`src/rtl/uart_pkg.sv`:
```
// ---------------------------------------------------------------------------
// uart_pkg
// Definitions shared by the UART receiver and transmitter:
//   - parity mode encodings (2-bit parity_mode port)
//   - receiver FSM state enum
//   - parity helpers, so both ends compute the parity bit the same way
// ---------------------------------------------------------------------------
package uart_pkg;

  // parity_mode encodings. The value 1 is not listed and behaves like none.
  localparam logic [1:0] PAR_NONE = 2'd0;
  localparam logic [1:0] PAR_EVEN = 2'd2;
  localparam logic [1:0] PAR_ODD  = 2'd3;

  typedef enum logic [2:0] {
    IDLE,
    START,
    DATA,
    PARITY,
    STOP
  } rx_state_e;

  // Parity bit that accompanies 'data' on the line: XOR of the data bits,
  // inverted for odd parity (mode bit 0 set).
  function automatic logic parity_bit(input logic [7:0] data,
                                      input logic [1:0] mode);
    return (^data) ^ mode[0];
  endfunction

  // True when a parity bit is present in the frame for this mode.
  function automatic logic parity_enabled(input logic [1:0] mode);
    logic en;
    case (mode)
      PAR_EVEN, PAR_ODD: en = 1'b1;
      PAR_NONE:          en = 1'b0;
      default:           en = 1'b0;
    endcase
    return en;
  endfunction

endpackage

```
`src/rtl/uart_rx_sync.sv`:
```
// ---------------------------------------------------------------------------
// uart_rx_sync
// Brings the asynchronous serial input into the clk domain through two
// flops and flags the first cycle on which the synchronized line moves from
// the stop (idle) level to the start level.
//
// Ports:
//   clk          in   system clock
//   resetb       in   asynchronous active-low reset
//   i_rx         in   raw serial input, asynchronous to clk
//   o_rx_s       out  synchronized serial input
//   o_start_edge out  one-cycle pulse: o_rx_s went STOP_BIT -> START_BIT
// ---------------------------------------------------------------------------
module uart_rx_sync #(
  parameter logic START_BIT = 1'b0,
  parameter logic STOP_BIT  = 1'b1
) (
  input  logic clk,
  input  logic resetb,
  input  logic i_rx,
  output logic o_rx_s,
  output logic o_start_edge
);

  logic r_meta;
  logic r_sync;
  logic r_prev;

  // NOTE: sequential state is written with non-blocking assignments so every
  // flop samples the pre-edge value of its neighbour; blocking here would
  // collapse the two synchronizer stages into one.
  always_ff @(posedge clk or negedge resetb) begin
    if (!resetb) begin
      // Reset to the idle level so leaving reset never looks like a start.
      r_meta <= STOP_BIT;
      r_sync <= STOP_BIT;
      r_prev <= STOP_BIT;
    end else begin
      r_meta <= i_rx;
      r_sync <= r_meta;
      r_prev <= r_sync;
    end
  end

  assign o_rx_s       = r_sync;
  assign o_start_edge = (r_prev == STOP_BIT) && (r_sync == START_BIT);

endmodule

```
`src/rtl/uart_rx.sv`:
```
// ---------------------------------------------------------------------------
// uart_rx
// 8-bit asynchronous serial receiver. Frame: start bit, 8 data bits LSB
// first, optional parity bit, stop bit. Each bit lasts clk_div clk cycles
// and is sampled near its middle. One received byte is held in datao with a
// valid / re handshake; parity, framing and overrun errors are reported
// alongside it.
//
// Compile-time option:
//   UART_RX_MAJORITY_EN  defined   -> every bit is a 2-of-3 vote of the
//                                      samples at counts half-2, half-1,
//                                      half (needs clk_div >= 6)
//                        undefined -> single sample at count half-1
//
// Ports:
//   clk          in   system clock
//   resetb       in   asynchronous active-low reset
//   clk_div      in   bit period in clk cycles (>= 4), hold while busy
//   rx           in   serial input, asynchronous to clk
//   parity_mode  in   0 none, 2 even, 3 odd, 1 treated as none
//   re           in   read enable: acknowledges datao, clears valid/flags
//   datao        out  last received byte
//   valid        out  datao holds an unread byte
//   parity_err   out  parity mismatch on the byte in datao
//   frame_err    out  stop bit at the wrong level on the byte in datao
//   overrun      out  a frame completed while valid was already high
//   busy         out  a frame is in progress
// ---------------------------------------------------------------------------
module uart_rx #(
  parameter int   CLK_DIV_WIDTH = 8,
  parameter logic START_BIT     = 1'b0,
  parameter logic STOP_BIT      = 1'b1
) (
  input  logic                     clk,
  input  logic                     resetb,
  input  logic [CLK_DIV_WIDTH-1:0] clk_div,
  input  logic                     rx,
  input  logic [1:0]               parity_mode,
  input  logic                     re,
  output logic [7:0]               datao,
  output logic                     valid,
  output logic                     parity_err,
  output logic                     frame_err,
  output logic                     overrun,
  output logic                     busy
);

  import uart_pkg::*;

  localparam logic [CLK_DIV_WIDTH-1:0] CNT_ONE = CLK_DIV_WIDTH'(1);
  localparam logic [CLK_DIV_WIDTH:0]   EXT_ONE = (CLK_DIV_WIDTH + 1)'(1);

  // -------------------------------------------------------------------------
  // Input synchronizer and start-edge detect
  // -------------------------------------------------------------------------
  logic w_rx_s;
  logic w_start_edge;

  uart_rx_sync #(
    .START_BIT (START_BIT),
    .STOP_BIT  (STOP_BIT)
  ) u_sync (
    .clk          (clk),
    .resetb       (resetb),
    .i_rx         (rx),
    .o_rx_s       (w_rx_s),
    .o_start_edge (w_start_edge)
  );

  // -------------------------------------------------------------------------
  // State and datapath registers
  // -------------------------------------------------------------------------
  rx_state_e                r_state;
  rx_state_e                w_next;
  logic [CLK_DIV_WIDTH-1:0] r_cnt;
  logic [2:0]               r_bit_idx;
  logic [7:0]               r_shift;
  logic                     r_par_pend;

  logic [7:0]               r_datao;
  logic                     r_valid;
  logic                     r_parity_err;
  logic                     r_frame_err;
  logic                     r_overrun;

  // -------------------------------------------------------------------------
  // Bit timing
  // The counter restarts at 0 on entry to START and then free-runs modulo
  // clk_div for the whole frame, so the sample point of every bit sits at the
  // same count value and is exactly one bit period after the previous one.
  // The wrap test is done one bit wider so clk_div = 0 wraps every cycle
  // instead of counting through the full range; with the sample point
  // clamped to 0 for tiny clk_div, each bit state then exits promptly.
  // -------------------------------------------------------------------------
  logic [CLK_DIV_WIDTH-1:0] w_half;
  logic [CLK_DIV_WIDTH:0]   w_cnt_inc;
  logic                     w_wrap;
  logic                     w_tick;   // sample point of the current bit
  logic                     w_bit;    // decided level of the current bit

  assign w_half    = clk_div >> 1;
  assign w_cnt_inc = {1'b0, r_cnt} + EXT_ONE;
  assign w_wrap    = (w_cnt_inc >= {1'b0, clk_div});

`ifdef UART_RX_MAJORITY_EN
  // r_hist[0] / r_hist[1] hold rx_s from one / two cycles ago. At count half
  // they are the samples taken at half-1 and half-2.
  logic [1:0] r_hist;

  always_ff @(posedge clk or negedge resetb) begin
    if (!resetb) begin
      r_hist <= {2{STOP_BIT}};
    end else begin
      r_hist <= {r_hist[0], w_rx_s};
    end
  end

  assign w_tick = (r_cnt == w_half);
  assign w_bit  = (w_rx_s & r_hist[0]) | (w_rx_s & r_hist[1]) |
                  (r_hist[0] & r_hist[1]);
`else
  logic [CLK_DIV_WIDTH-1:0] w_pt;

  assign w_pt   = (w_half == '0) ? '0 : (w_half - CNT_ONE);
  assign w_tick = (r_cnt == w_pt);
  assign w_bit  = w_rx_s;
`endif

  // -------------------------------------------------------------------------
  // Parity configuration, looked up live from parity_mode
  // -------------------------------------------------------------------------
  logic w_par_en;
  logic w_par_exp;

  assign w_par_en  = parity_enabled(parity_mode);
  assign w_par_exp = parity_bit(r_shift, parity_mode);

  // -------------------------------------------------------------------------
  // FSM: state register
  // -------------------------------------------------------------------------
  always_ff @(posedge clk or negedge resetb) begin
    if (!resetb) begin
      r_state <= IDLE;
    end else begin
      r_state <= w_next;
    end
  end

  // -------------------------------------------------------------------------
  // FSM: next-state logic
  // -------------------------------------------------------------------------
  // NOTE: w_next gets a default before the case so every path assigns it;
  // without that, any branch that skips the assignment infers a latch.
  always_comb begin
    w_next = r_state;
    unique case (r_state)
      IDLE: begin
        if (w_start_edge) w_next = START;
      end
      START: begin
        // A start that is gone by mid-bit was a glitch: drop it silently.
        if (w_tick) w_next = (w_bit == START_BIT) ? DATA : IDLE;
      end
      DATA: begin
        if (w_tick && (r_bit_idx == 3'd7)) begin
          w_next = w_par_en ? PARITY : STOP;
        end
      end
      PARITY: begin
        if (w_tick) w_next = STOP;
      end
      STOP: begin
        // Return at mid-stop so the next start edge is never missed.
        if (w_tick) w_next = IDLE;
      end
      default: w_next = IDLE;
    endcase
  end

  logic w_complete;
  assign w_complete = (r_state == STOP) && w_tick;

  // -------------------------------------------------------------------------
  // Bit counter, shift register, bit index, pending parity error
  // -------------------------------------------------------------------------
  always_ff @(posedge clk or negedge resetb) begin
    if (!resetb) begin
      r_cnt      <= '0;
      r_bit_idx  <= 3'd0;
      r_shift    <= 8'h00;
      r_par_pend <= 1'b0;
    end else begin
      if (r_state == IDLE) begin
        r_cnt      <= '0;
        r_bit_idx  <= 3'd0;
        r_par_pend <= 1'b0;
      end else if (w_wrap) begin
        r_cnt <= '0;
      end else begin
        r_cnt <= w_cnt_inc[CLK_DIV_WIDTH-1:0];
      end

      if ((r_state == DATA) && w_tick) begin
        r_shift   <= {w_bit, r_shift[7:1]};   // LSB arrives first
        r_bit_idx <= r_bit_idx + 3'd1;
      end

      if ((r_state == PARITY) && w_tick) begin
        r_par_pend <= (w_bit != w_par_exp);
      end
    end
  end

  // -------------------------------------------------------------------------
  // Output holding register and handshake
  // A completing frame takes priority over re in the same cycle: the new
  // byte is presented and the read is considered to have hit the old byte,
  // so overrun is only raised when the old byte was never acknowledged.
  // -------------------------------------------------------------------------
  always_ff @(posedge clk or negedge resetb) begin
    if (!resetb) begin
      r_datao      <= 8'h00;
      r_valid      <= 1'b0;
      r_parity_err <= 1'b0;
      r_frame_err  <= 1'b0;
      r_overrun    <= 1'b0;
    end else if (w_complete) begin
      r_datao      <= r_shift;
      r_valid      <= 1'b1;
      r_parity_err <= r_par_pend;
      r_frame_err  <= (w_bit != STOP_BIT);
      r_overrun    <= r_valid && !re;
    end else if (re && r_valid) begin
      r_valid      <= 1'b0;
      r_parity_err <= 1'b0;
      r_frame_err  <= 1'b0;
      r_overrun    <= 1'b0;
    end
  end

  assign datao      = r_datao;
  assign valid      = r_valid;
  assign parity_err = r_parity_err;
  assign frame_err  = r_frame_err;
  assign overrun    = r_overrun;
  assign busy       = (r_state != IDLE);

endmodule

```
`config.mk`:
```
export PLATFORM = asap7
export DESIGN_NAME = uart_rx
export DESIGN_NICKNAME = d
export VERILOG_FILES = /design/src/rtl/uart_pkg.sv /design/src/rtl/uart_rx_sync.sv /design/src/rtl/uart_rx.sv
export SDC_FILE = /design/constraint.sdc
export NUM_CORES = 1
export LEC_CHECK = 0
export ABC_CLOCK_PERIOD_IN_PS = 540
export BUFFER_PORTS_ARGS = -buffer_cell BUFx2_ASAP7_75t_R
export CAP_MARGIN = 30
export CORE_ASPECT_RATIO = 0.5
export CORE_MARGIN = 1
export CORE_UTILIZATION = 30
export CORNER = TC
export CTS_CLUSTER_DIAMETER = 40
export DETAILED_ROUTE_END_ITERATION = 8
export PLACE_DENSITY_LB_ADDON = 0.05
export SLEW_MARGIN = 10
export SYNTH_ARGS = -nofsm -noshare
export SYNTH_HDL_FRONTEND = slang
export SYNTH_HIERARCHICAL = 1
export SYNTH_MINIMUM_KEEP_SIZE = 0
export SYNTH_SLANG_ARGS = --single-unit
```
`constraint.sdc`:
```
# times in ps, capacitances in fF
create_clock -name clk -period 540 [get_ports clk]
set_clock_uncertainty 15 [all_clocks]
set_input_delay 108 -clock clk [delete_from_list [all_inputs] [get_ports clk]]
set_output_delay 108 -clock clk [all_outputs]
set_load 1 [all_outputs]
```
== Yosys cells after proc, flatten, opt, wreduce, memory -nomap -nowiden ==
Index checks and enable logic that the tools add are counted.

* Register bits after elaboration: 38
* Input port bits: 14
* Output and inout port bits: 13
* Logic and storage cells: 71

* Add/sub/neg operators: 3
* $lt $le $gt $ge: 1
* Equality and inequality tests: 14
* Mux-type cells: 21
* Bitwise operators: 2
* Reduce and logical (&&, ||, !) cells: 17

{| class="wikitable"
|+ Operator list
! operator !! number
|-
| two-way mux 3 bit || 8
|-
| two-way mux 8 bit || 3
|-
| case mux 3 bit (5 select lines) || 1
|-
| adder 8 x 1 -> 9 bit, second input constant || 1
|-
| greater-or-equal comparator 9 x 8 -> 1 bit || 1
|-
| equality test 8 bit || 1
|-
| logical NOT 8 bit || 1
|-
| two-way mux 1 bit || 8
|-
| inequality test 2 bit, second input constant || 4
|-
| parity 8 bit || 1
|-
| subtractor 7 x 1 -> 8 bit, second input constant || 1
|-
| logical AND 1 bit || 7
|-
| equality test 3 x 2 -> 1 bit, second input constant || 2
|-
| equality test 3 bit, second input constant || 2
|-
| nonzero test 2 bit || 3
|-
| AND reduction 5 bit || 1
|-
| equality test 2 bit, second input constant || 2
|-
| adder 3 x 1 -> 3 bit, second input constant || 1
|-
| equality test 3 x 1 -> 1 bit, second input constant || 1
|-
| logical NOT 3 bit || 1
|-
| nonzero test 3 bit || 1
|-
| two-way mux 2 bit || 1
|-
| inequality test 2 x 1 -> 1 bit, second input constant || 1
|-
| OR reduction 2 bit || 1
|-
| other kinds (4) || 4
|}

== Logic depth before layout (Yosys ltp) ==
Gate-level depths: netlist of run 1.

* Depth after elaboration: 6
* Mapped depth: 10
* Mapped depth without buffers: 8

== Hierarchy ==
Netlist of run 1, hierarchy kept.

{| class="wikitable"
|+ Modules (own cells, without submodules)
! module !! instances !! cells each !! area an instance (µm²) !! seq. area each (µm²)
|-
| uart_rx || 1 || 259 || 35.473 || 13.268
|-
| uart_rx_sync || 1 || 7 || 1.458 || 1.137
|}

== Worst setup path after synthesis of run 1 ==
No wires, ideal clock.

* Path type: input to register
* From: in clk_div[2]
* To: reg r_parity_err, in the netlist parity_err
* Setup time: 28.4 ps
* Arrival: 383.9 ps
* Slack: 112.7 ps
* Stages on the path: 10
* Cells stage by stage: BUFx4f OR4x1 BUFx6f OR4x1 AO21x1 OA211x2 AND4x1 BUFx6f OR3x1 OAI21x1

* Word-level cells in the longest chain between the ends: 5

{| class="wikitable"
|+ RTL lines
! item !! RTL line !! text
|-
| start: declaration || uart_rx.sv:36 || <nowiki>input logic [CLK_DIV_WIDTH-1:0] clk_div,</nowiki>
|-
| subtractor 7 x 1 -> 8 bit / logical NOT 8 bit (equally long branches) || uart_rx.sv:124 || <nowiki>assign w_pt = (w_half == '0) ? '0 : (w_half - CNT_ONE);</nowiki>
|-
| two-way mux 8 bit * || uart_rx.sv:124 ||
|-
| equality test 8 bit * || uart_rx.sv:125 || <nowiki>assign w_tick = (r_cnt == w_pt);</nowiki>
|-
| logical AND 1 bit * || uart_rx.sv:181 || <nowiki>assign w_complete = (r_state == STOP) && w_tick;</nowiki>
|-
| two-way mux 1 bit / nonzero test 2 bit (equally long branches) || n/a ||
|-
| end signal: assignment || uart_rx.sv:230 || <nowiki>r_parity_err <= r_par_pend;</nowiki>
|-
| end: declaration || uart_rx.sv:82 || <nowiki>logic r_parity_err;</nowiki>
|}

Every way passes the cells marked *; elsewhere a longest branch is shown, timed or not.
A chain may end at the register's enable or synchronous reset.

== Final worst setup path of run 1 ==
* From: reg r_cnt[0]
* To: reg r_cnt[7]

* Word-level cells in the longest chain between the ends: 4

{| class="wikitable"
|+ RTL lines
! item !! RTL line !! text
|-
| start: declaration || uart_rx.sv:75 || <nowiki>logic [CLK_DIV_WIDTH-1:0] r_cnt;</nowiki>
|-
| start signal: assignment || uart_rx.sv:200 || <nowiki>r_cnt <= w_cnt_inc[CLK_DIV_WIDTH-1:0];</nowiki>
|-
| adder 8 x 1 -> 9 bit * || uart_rx.sv:102 || <nowiki>assign w_cnt_inc = {1'b0, r_cnt} + EXT_ONE;</nowiki>
|-
| greater-or-equal comparator 9 x 8 -> 1 bit || uart_rx.sv:103 || <nowiki>assign w_wrap = (w_cnt_inc >= {1'b0, clk_div});</nowiki>
|-
| two-way mux 8 bit * || uart_rx.sv:197 || <nowiki>end else if (w_wrap) begin</nowiki>
|-
| two-way mux 8 bit * || uart_rx.sv:193 || <nowiki>if (r_state == IDLE) begin</nowiki>
|}

Marks and branches as above.

==> impl_results.md, run 1 <==
* Status: complete, no violations
* FF-to-FF Start: r_cnt[0]
* Hold path cells at 1
* RD Place Congestion at 0.540
* Worst Setup End Kind: register
* M3 GRT Util at 8.62%
* CTS tree: built
* Antenna-violating nets left at 0
* Min Tclk post-route at 428 ps
* Maximum VDD drop at approximately 1.2 mV
* Clock Tree Root: BUFx4
* Post-CTS Setup Bufs at 0
* Fraction of the yosys area taken by sequential cells at 39.0%
* Syn Inst Count at around 270
* R2r setup slk at 112 ps
* Synth warn at 33
* Hold buffers post-CTS at 0
* Routed vias/inst at 6.47
* Reg2reg end: r_cnt[7]
* Drc violations at 0
* Grt ovf at 0
* Port bufs at 26
* Clock transition at path regs at ~23 ps
* Cts bufs inserted at 5
* Worst Reg-to-Reg Cells at 7
* Post-place setup slack at 61.1 ps
* Hold Vio Cnt, Final at 0
* CP required at 576 ps
* Busiest grt layer: M2
* # nets final at 336
* Synth top cells by count: 38 x DFFASRHQNx1, 36 x INVx1, 20 x AND3x1, 17 x NAND2x1
* Max Freq at 2340 MHz
* Crit path max fanout at 9
* M2 usage in global routing at around an eighth
* WL/cell at 1.83 µm
* Setup CP Type: reg2reg
* Clk buf depth at 2
* Post-synth top flop: DFFASRHQNx1
* Final WS setup at 112 ps
* Tcrit/Tclk final at 79.3%
* Leading area contributor after synthesis: DFFASRHQNx1
* Die area at between 150 and 200 µm²
* Yosys cell types at 39
* Worst hold path class: reg2reg
* Chip width at 17.7 µm
* I/O pins at 27
* Share of cells above drive strength 1 at 30.8%
* Final setup vio count at 0
* CP startpoint kind: register
* Slew Limit Fails at 0
* Leakage power at 30.0 nW
* Area grow syn2layout at 11.5%
* Largest net degree at the start of global routing at 39
* Max_cap viols at 0
* Worst hold start: u_sync/r_meta
* Vias in the first global route at between 2k and 2.5k
* Core footprint at 118 µm²
* Post-CTS resize count at 0
* Top cells by area, synth: DFFASRHQNx1 39%, XNOR2x2 5.2%, AND3x1 4.7%, INVx1 4.3%, NAND2x1 4.0%
* Clk Latency, worst-skew pair at 56 ps
* Ant diodes at 0
* Top cell type's share of synthesized area at 39.0%
* Sink Count at 38
* Final Routed Wirelength at 690 µm
* Pwr dens at 5210 nW/µm²
* First-pass GRT wire length at 1100 µm
* Most common cell in the netlist: DFFASRHQNx1
* Relative slew slack at 42.6%
* Via count at 2439
* Initial Util at a little under a third
* Worst Max-Slew Pin Slew at between 150 and 200 ps
* Core Rows at 28
* Endpoint, Worst Hold: u_sync/o_rx_s
* CTS HTree Levels at 2
* Post-route setup TNS at 0 ps
* RSZ-0062 raised after global routing: no
* M4 Track Usage GR at between 1.5 and 2%
* First DRT Iteration DRCs at 34
* Critical path arrival at 465 ps
* Synthesized cell area at ~37 µm²
* GRT Overall Usage at 4.87%
* Asr flop ratio synth at 100%
* Yosys reg bits at 38
* Final HPWL DP at 511 µm
* DR pass1 iterations at 3
* Die outline height at 9.85 µm
* Post-Synthesis Mean Instance Area at between 0.1 and 0.15 µm²
-- worst max-delay path by stage --
stage / start / slack (ps) / depth (start not counted) / endpoint
after global routing: r_cnt[0] / 99 / 7 / r_cnt[2]
after floorplan: clk_div[2] / 113 / 10 / parity_err
final: r_cnt[0] / 112 / 7 / r_cnt[7]
after CTS: r_cnt[0] / 111 / 7 / r_cnt[2]
after detailed placement: clk_div[1] / 61 / 9 / parity_err
after global placement: clk_div[3] / 65 / 9 / parity_err
-- power breakdown --
group | switching (mW) | internal (mW) | leakage (nW)
registers | 0.0134 | 0.0677 | 6.21
logic | 0.0403 | 0.0416 | 22.9
clock network | 0.0277 | 0.0237 | 0.912
total | 0.0815 | 0.133 | 30.0
-- cell families after synthesis --
family                     Yosys count  share of synthesized area (%)
AOI/OAI and AO/OA                   60                           19.0
and+or+nand+nor                     94                           24.0
DFF                                 38                           39.0
buffers and inverters               53                           9.32
other                                2                          0.237
xor gates and xnor gates            18                           7.86
adders and majority gates            1                          0.553
-- cell usage in the layout (no fill, tap or decap) --
cell type    instances
OA22x2               5
OR2x2                5
OAI22x1              1
AO32x1               1
BUFx2               26
AND5x1               3
OA211x2              5
XNOR2x1              1
INVx1               36
BUFx4                5
XOR2x2               5
TIEHIx1             38
OA21x2              13
AOI21x1              8
OAI21x1              7
BUFx8                1
AO22x1               1
FAx1                 1
AO21x2               3
INVx3                1
AND4x2               1
AOI22x1              1
DFFASRHQNx1         38
INVx4                1
NAND3x1              3
NOR2x1               6
AND4x1               7
BUFx3                2
AND3x1              20
OR5x1                3
XNOR2x2             12
AND2x2              13
NAND2x1             17
OR4x1                5
AOI211x1             4
AOI221x1             1
NOR2x2               1
OR3x1               10
AO21x1              10
-- per-layer routing --
layer | part of all wire [%] | vias to the layer above | routed length (µm)
M7 | 0 | - | 0
M5 | 1.9 | 0 | 13
M6 | 0 | 0 | 0
M1 | - | 967 | -
M3 | 45 | 70 | 308
M2 | 48 | 1390 | 333
M4 | 4.9 | 12 | 34
-- layout make-up --
| type | count | area [µm²] |
|---|---|---|
| fill | 589 | 77.2 |
| multi-input combinational | 173 | 19.0 |
| sequential | 38 | 14.4 |
| timing repair buffer | 28 | 2.07 |
| inverter | 37 | 1.66 |
| tie | 38 | 1.66 |
| tap | 56 | 1.63 |
| clock buffer | 6 | 0.685 |
| clock inverter | 1 | 0.0729 |
-- registers in the layout (all words and copies together) (netlist names) --
signal / flops
datao: 8
r_cnt: 8
r_shift: 8
r_bit_idx: 3
r_state: 3
frame_err: 1
overrun: 1
parity_err: 1
r_par_pend: 1
u_sync/o_rx_s: 1
u_sync/r_meta: 1
u_sync/r_prev: 1
valid: 1
-- metrics by stage --
| stage | power (mW) | hold WS [ps] | cells | utilization [%] | instance area (µm²) |
|---|---|---|---|---|---|
| after CTS | 0.217 | 29.1 | 377 | 34.8 | 41.2 |
| after global routing | 0.224 | 32.3 | 377 | 34.8 | 41.2 |
| after detailed placement | 0.165 | 32.0 | 370 | 34.2 | 40.4 |
| after floorplan | 0.155 | 31.6 | 302 | - | 38.5 |
| final | 0.215 | 29.8 | 377 | 34.8 | 41.2 |
| after global placement | 0.165 | 31.8 | 370 | 34.2 | 40.4 |
-- worst max-delay path, stage by stage (launching register included) --
cell,delay [ps]
DFFASRHQNx1,94
OR4x1,64
OR3x1,59
NOR2x1,29
FAx1,60
OR4x1,42
OA21x2,36
AND3x1,21
(Power assumes the default switching activity.)
==> run 2: changes to the inputs <==
--- a/config.mk
+++ b/config.mk
@@ -5,7 +5,8 @@
 export SDC_FILE = /design/constraint.sdc
 export NUM_CORES = 1
 export LEC_CHECK = 0
-export ABC_CLOCK_PERIOD_IN_PS = 540
+export ABC_AREA = 1
+export ABC_CLOCK_PERIOD_IN_PS = 440
 export BUFFER_PORTS_ARGS = -buffer_cell BUFx2_ASAP7_75t_R
 export CAP_MARGIN = 30
 export CORE_ASPECT_RATIO = 0.5
==> constraint.sdc (replaced) <==
# times in ps, capacitances in fF
create_clock -name clk -period 440 [get_ports clk]
set_clock_uncertainty 15 [all_clocks]
set_input_delay 88 -clock clk [delete_from_list [all_inputs] [get_ports clk]]
set_output_delay 88 -clock clk [all_outputs]
set_load 1 [all_outputs]
==> impl_results.md, run 2 <==
* GRT Overall Usage at 4.91% (was 4.87%)
* CTS tree: built (unchanged)
* Synthesized cell area at 39.1 µm² (was 36.9 µm²)
* Syn Inst Count at 269 (was 266)
* P_int at 0.230 mW (was 0.133 mW)
* Switching power share of the total at 42.1% (was 38.0%)
* Grt ovf at 0 (unchanged)
* Busiest grt layer: M2 (unchanged)
* Post-CTS resize count at 0 (unchanged)
* Area grow syn2layout at 15.5% (was 11.5%)
* I/O pins at 27 (unchanged)
* First DRT Iteration DRCs at 22 (was 34)
* Chip width at 18.2 µm (was 17.7 µm)
* Status: complete, no violations (unchanged)
* First-pass GRT wire length at 1120 µm (was 1100 µm)
* Cts bufs inserted at 5 (unchanged)
* Ant diodes at 0 (unchanged)
* M3 GRT Util at 9.28% (was 8.62%)
* Max_cap viols at 0 (unchanged)
* Top cell type's share of synthesized area at 36.8% (was 39.0%)
* Share of cells above drive strength 1 at 27.0% (was 30.8%)
* WL/cell at 1.67 µm (was 1.83 µm)
* Top cells by area, synth: DFFASRHQNx1 37%, OAI21x1 11%, XOR2x2 10%, NAND2x1 7.6%, INVx1 4.8% (was DFFASRHQNx1 39%, XNOR2x2 5.2%, AND3x1 4.7%, INVx1 4.3%, NAND2x1 4.0%)
* Post-CTS Setup Bufs at 0 (unchanged)
* Final Routed Wirelength at 665 µm (was 690 µm)
* Vias in the first global route at 2302 (was 2165)
* Design area at 45.2 µm² (was 41.2 µm²)
* DR pass1 iterations at 2 (was 3)
* Commonest cells after routing, fill and taps aside: 43 x INVx1, 38 x DFFASRHQNx1, 38 x TIEHIx1 (was 38 x DFFASRHQNx1, 38 x TIEHIx1, 36 x INVx1)
* Post-place setup slack at 16.1 ps (was 61.1 ps)
* Die area at 183 µm² (was 174 µm²)
* Yosys reg bits at 38 (unchanged)
* Clk Latency, worst-skew pair at 57 ps (was 56 ps)
* Synth warn at 33 (unchanged)
* Initial Util at 31.1% (was 31.2%)
* Critical path arrival at 422 ps (was 465 ps)
* Die outline height at 10.1 µm (was 9.85 µm)
* Sink Count at 38 (unchanged)
* Pwr dens at 8790 nW/µm² (was 5210 nW/µm²)
* Largest net degree at the start of global routing at 39 (unchanged)
* Post-synth top flop: DFFASRHQNx1 (unchanged)
* Setup CP Type: reg2reg (unchanged)
* Comb pwr share at 51.1% (was 38.2%)
* Max Freq at 2580 MHz (was 2340 MHz)
* # nets final at 355 (was 336)
* RD Place Congestion at 0.523 (was 0.540)
* RSZ-0062 raised after global routing: no (unchanged)
* Core Rows at 29 (was 28)
* Leading area contributor after synthesis: DFFASRHQNx1 (unchanged)
* Asr flop ratio synth at 100% (unchanged)
* Via count at 2304 (was 2439)
* Worst Max-Slew Pin Slew at 176 ps (was 184 ps)
* Placed Area at 44.2 µm² (was 40.4 µm²)
* CP required at 475 ps (was 576 ps)
* Post-Synthesis Mean Instance Area at 0.145 µm² (was 0.139 µm²)
* Hold buffers post-CTS at 0 (unchanged)
* Crit path max fanout at 8 (was 9)
* Hold Vio Cnt, Final at 0 (unchanged)
* Worst Setup End Kind: register (unchanged)
* Min Tclk post-route at 387 ps (was 428 ps)
* Tcrit/Tclk final at 88.0% (was 79.3%)
* Fill cells at 632 (was 589)
* CP startpoint kind: register (unchanged)
* Antenna-violating nets left at 0 (unchanged)
* Switch Pwr at 0.167 mW (was 0.0815 mW)
* Clock Tree Root: BUFx4 (unchanged)
* Core footprint at 126 µm² (was 118 µm²)
* Total Power at 0.397 mW (was 0.215 mW)
* Maximum VDD drop at 2.11 mV (was 1.20 mV)
* Final HPWL DP at 533 µm (was 511 µm)
* Fraction of the yosys area taken by sequential cells at 36.8% (was 39.0%)
* Reg power frac at 30.0% (was 37.8%)
* Most common cell in the netlist: INVx1 (was DFFASRHQNx1)
* Synth top cells by count: 43 x INVx1, 38 x DFFASRHQNx1, 36 x OAI21x1, 34 x NAND2x1, 25 x XOR2x2 (was 38 x DFFASRHQNx1, 36 x INVx1, 20 x AND3x1, 17 x NAND2x1)
* Power share of the clock group at 18.9% (was 24.0%)
* Post-route setup TNS at 0 ps (unchanged)
* Final WS setup at 52.8 ps (was 112 ps)
* M4 Track Usage GR at 1.87% (was 1.74%)
* Final setup vio count at 0 (unchanged)
* Relative slew slack at 45.1% (was 42.6%)
* Clock transition at path regs at 23 ps (about the same)
* Drc violations at 0 (unchanged)
* Clk buf depth at 2 (unchanged)
* Yosys cell types at 35 (was 39)
* Most common cell after layout, fill and taps aside: INVx1
* Routed vias/inst at 5.77 (was 6.47)
* CTS HTree Levels at 2 (unchanged)
* Port bufs at 26 (unchanged)
* Worst hold path class: in2reg (was reg2reg)
* Leakage power at 32.0 nW (was 30.0 nW)
* M2 usage in global routing at 11.7% (was 12.3%)
* Slew Limit Fails at 0 (unchanged)
run 2: cell type report:
cell class,count,area (µm²),area share [%]
Clock inverter,1,0.0875,0.193
Tap cell,58,1.69,3.74
Inverter,46,2.10,4.64
Timing Repair Buffer,34,2.60,5.74
Clock buffer,7,0.889,1.97
Sequential cell,38,14.4,31.9
Tie cell,38,1.66,3.68
Multi-Input combinational cell,177,21.8,48.2
run 2: cell families after synthesis:
group	share of synthesized area (%)
DFF	36.8
buffers and inverters	7.30
adders and majority gates	0.522
and+or+nand+nor	24.4
AOI/OAI and AO/OA	18.3
xor gates and xnor gates	12.4
other	0.224
run 2: worst max-delay path, stage by stage, from the launching register on:
cell and delay (ps):
DFFASRHQNx1 67, NOR2x1 21, NAND2x1 19, NOR2x1 19, NAND2x1 15, OR3x1 34
INVx1 20, FAx1 52, AOI21x1 22, OAI21x1 23, OAI21x1 16, BUFx3 34
NOR3x1 20
run 2: final timing paths:
kind                       slack, ps  cells past startpoint          start            end
min in group asynchronous         44                      1         resetb       r_cnt[2]
max in group asynchronous        289                      1         resetb  u_sync/r_prev
min reg2reg                       33                      1  u_sync/r_meta  u_sync/o_rx_s
max reg2reg                       53                     12       r_cnt[0]       r_cnt[4]
min                               15                      1             rx  u_sync/r_meta
max                               53                     12       r_cnt[0]       r_cnt[4]
run 2: per-stage QoR:
stage               instances  utilization, %  hold WS [ps]
CTS                       399            35.9          13.5
global placement          391            35.1          32.8
global route              399            35.9          11.4
detailed placement        391            35.1          33.4
finish                    399            35.9          14.9
floorplan                 305               -          31.6
run 2: per-layer routing:
metal	part of all wire, %	vias up	wire [µm]
M5	2.1	0	14
M4	5.4	17	36
M1	-	944	-
M3	46	53	308
M6	0	0	0
M7	0	-	0
M2	46	1290	305
run 2: power by group through the flow:
stage / clock (mW) / sequential (mW) / combinational [mW]
after floorplan: 0 / 0.121 / 0.172
after global placement: 0 / 0.122 / 0.206
after detailed placement: 0 / 0.122 / 0.206
after CTS: 0.0766 / 0.120 / 0.207
after global routing: 0.0793 / 0.121 / 0.216
final: 0.0749 / 0.119 / 0.203
==> run 3: changes to the inputs <==
--- a/config.mk
+++ b/config.mk
@@ -5,8 +5,7 @@
 export SDC_FILE = /design/constraint.sdc
 export NUM_CORES = 1
 export LEC_CHECK = 0
-export ABC_AREA = 1
-export ABC_CLOCK_PERIOD_IN_PS = 440
+export ABC_CLOCK_PERIOD_IN_PS = 425
 export BUFFER_PORTS_ARGS = -buffer_cell BUFx2_ASAP7_75t_R
 export CAP_MARGIN = 30
 export CORE_ASPECT_RATIO = 0.5
==> constraint.sdc (replaced) <==
# times in ps, capacitances in fF
create_clock -name clk -period 425 [get_ports clk]
set_clock_uncertainty 15 [all_clocks]
set_input_delay 85 -clock clk [delete_from_list [all_inputs] [get_ports clk]]
set_output_delay 85 -clock clk [all_outputs]
set_load 1 [all_outputs]
==> impl_results.md, run 3 (synthesis gave the netlist of run 1 again) <==
* Vias in the first global route at 2409 (was 2302)
* Fin util at 36.1% (was 35.9%)
* RD Place Congestion at 0.530 (was 0.523)
* CTS HTree Levels at 2 (unchanged)
* Commonest cells after routing, fill and taps aside: 38 x DFFASRHQNx1, 38 x TIEHIx1, 36 x INVx1 (was 43 x INVx1, 38 x DFFASRHQNx1, 38 x TIEHIx1)
* CTS tree: built (unchanged)
* Post-CTS resize count at 0 (unchanged)
* Status: complete, no violations (unchanged)
* Clock Tree Root: BUFx4 (unchanged)
* Slew Limit Fails at 0 (unchanged)
* First-pass GRT wire length at 1170 µm (was 1120 µm)
* Routed vias/inst at 6.57 (was 5.77)
* Clk Latency, worst-skew pair at 56 ps (was 57 ps)
* Share of cells above drive strength 1 at 33.9% (was 27.0%)
* RSZ-0062 raised after global routing: no (unchanged)
* Port bufs at 26 (unchanged)
* Worst hold path class: in2reg (unchanged)
* First DRT Iteration DRCs at 70 (was 22)
* Total Power at 0.290 mW (was 0.397 mW)
* Maximum VDD drop at 1.68 mV (was 2.11 mV)
* WL/cell at 1.80 µm (was 1.67 µm)
* Chip width at 17.7 µm (was 18.2 µm)
* Setup CP Type: reg2reg (unchanged)
* Clk buf depth at 2 (unchanged)
* Min Tclk post-route at 375 ps (was 387 ps)
* Hold Vio Cnt, Final at 0 (unchanged)
* Design area at 42.7 µm² (was 45.2 µm²)
* Hold buffers post-CTS at 0 (unchanged)
* Max_cap viols at 0 (unchanged)
* Die area at 174 µm² (was 183 µm²)
* Relative slew slack at 43.0% (was 45.1%)
* DR pass1 iterations at 3 (was 2)
* Drc violations at 0 (unchanged)
* Initial Util at 31.2% (was 31.1%)
* Crit path max fanout at 8 (unchanged)
* Final Routed Wirelength at 705 µm (was 665 µm)
* Critical path arrival at 401 ps (was 422 ps)
* Clock transition at path regs at 23 ps (about the same)
* Area grow syn2layout at 15.6% (was 15.5%)
* Die outline height at 9.85 µm (was 10.1 µm)
* CP required at 451 ps (was 475 ps)
* Worst Setup End Kind: register (unchanged)
* Cts bufs inserted at 5 (unchanged)
* GRT Overall Usage at 5.11% (was 4.91%)
* Antenna-violating nets left at 0 (unchanged)
* CP startpoint kind: register (unchanged)
* Leakage power at 32.5 nW (was 32.0 nW)
* Final HPWL DP at 535 µm (was 533 µm)
* Final setup vio count at 0 (unchanged)
* Pwr dens at 6800 nW/µm² (was 8790 nW/µm²)
* I/O pins at 27 (unchanged)
* # nets final at 350 (was 355)
* Sink Count at 38 (unchanged)
* Core footprint at 118 µm² (was 126 µm²)
* Core Rows at 28 (was 29)
* Tcrit/Tclk final at 88.3% (was 88.0%)
* Largest net degree at the start of global routing at 39 (unchanged)
* Worst Max-Slew Pin Slew at 182 ps (was 176 ps)
* Inst Count DP at 384 (was 391)
* Post-CTS Setup Bufs at 0 (unchanged)
* Ant diodes at 0 (unchanged)
* Placed Area at 41.7 µm² (was 44.2 µm²)
* Final non-filler cell total at 392 (was 399)
* Grt ovf at 0 (unchanged)
* Max Freq at 2660 MHz (was 2580 MHz)
* Post-route setup TNS at 0 ps (unchanged)
* Via count at 2575 (was 2304)
run 3: changes by cell type in the layout (fill, tap and decap cells not counted), moves of 12 or more:
cell,before,now
XOR2x2,25,5
NAND2x1,34,17
OAI21x1,36,7
AND2x2,1,13
AND3x1,5,20
run 3: stage by stage:
stage	hold slack [ps]	setup slack, ps
floorplan	31.6	20.7
global placement	31.7	5.03
detailed placement	32.3	0.650
CTS	11.2	47.9
global route	9.11	35.0
finish	13.0	49.7
run 3: metal layers:
metal | global-route usage, % | wire, µm | vias up
M7 | 0 | 0 | -
M6 | 0 | 0 | 0
M5 | 1.14 | 11 | 0
M4 | 1.94 | 54 | 12
M3 | 9.52 | 324 | 115
M2 | 12.3 | 315 | 1452
M1 | - | - | 996
run 3: final cells by class:
class                      instances  area [µm²]
fill                             626        75.7
tie                               38        1.66
clock buffer                       7       0.889
timing repair buffer              42        3.35
multi-input combinational        173        19.0
sequential                        38        14.4
clock inverter                     1      0.0875
inverter                          37        1.66
tap                               56        1.63
run 3: report_power, final:
part | switching, mW | leakage, nW | internal [mW]
Sequential | 0.0100 | 6.21 | 0.0860
Clock | 0.0367 | 1.24 | 0.0401
Combinational | 0.0593 | 25.1 | 0.0582
run 3: critical path: stages, from the launching register on:
cell and delay (ps):
DFFASRHQNx1 74, OR4x1 45, OR3x1 48, NOR2x1 27, FAx1 59, OR4x1 24
OA21x2 33, AND4x1 34
run 3: worst paths after layout:
path | startpoint | to | slack [ps] | depth (start not counted)
hold / removal | rx | u_sync/r_meta | 13 | 1
max in group asynchronous | resetb | u_sync/o_rx_s | 270 | 1
min in group asynchronous | resetb | r_cnt[2] | 46 | 1
hold reg to reg | u_sync/r_meta | u_sync/o_rx_s | 28 | 1
setup reg to reg | r_cnt[3] | r_cnt[3] | 50 | 7
setup / recovery | r_cnt[3] | r_cnt[3] | 50 | 7
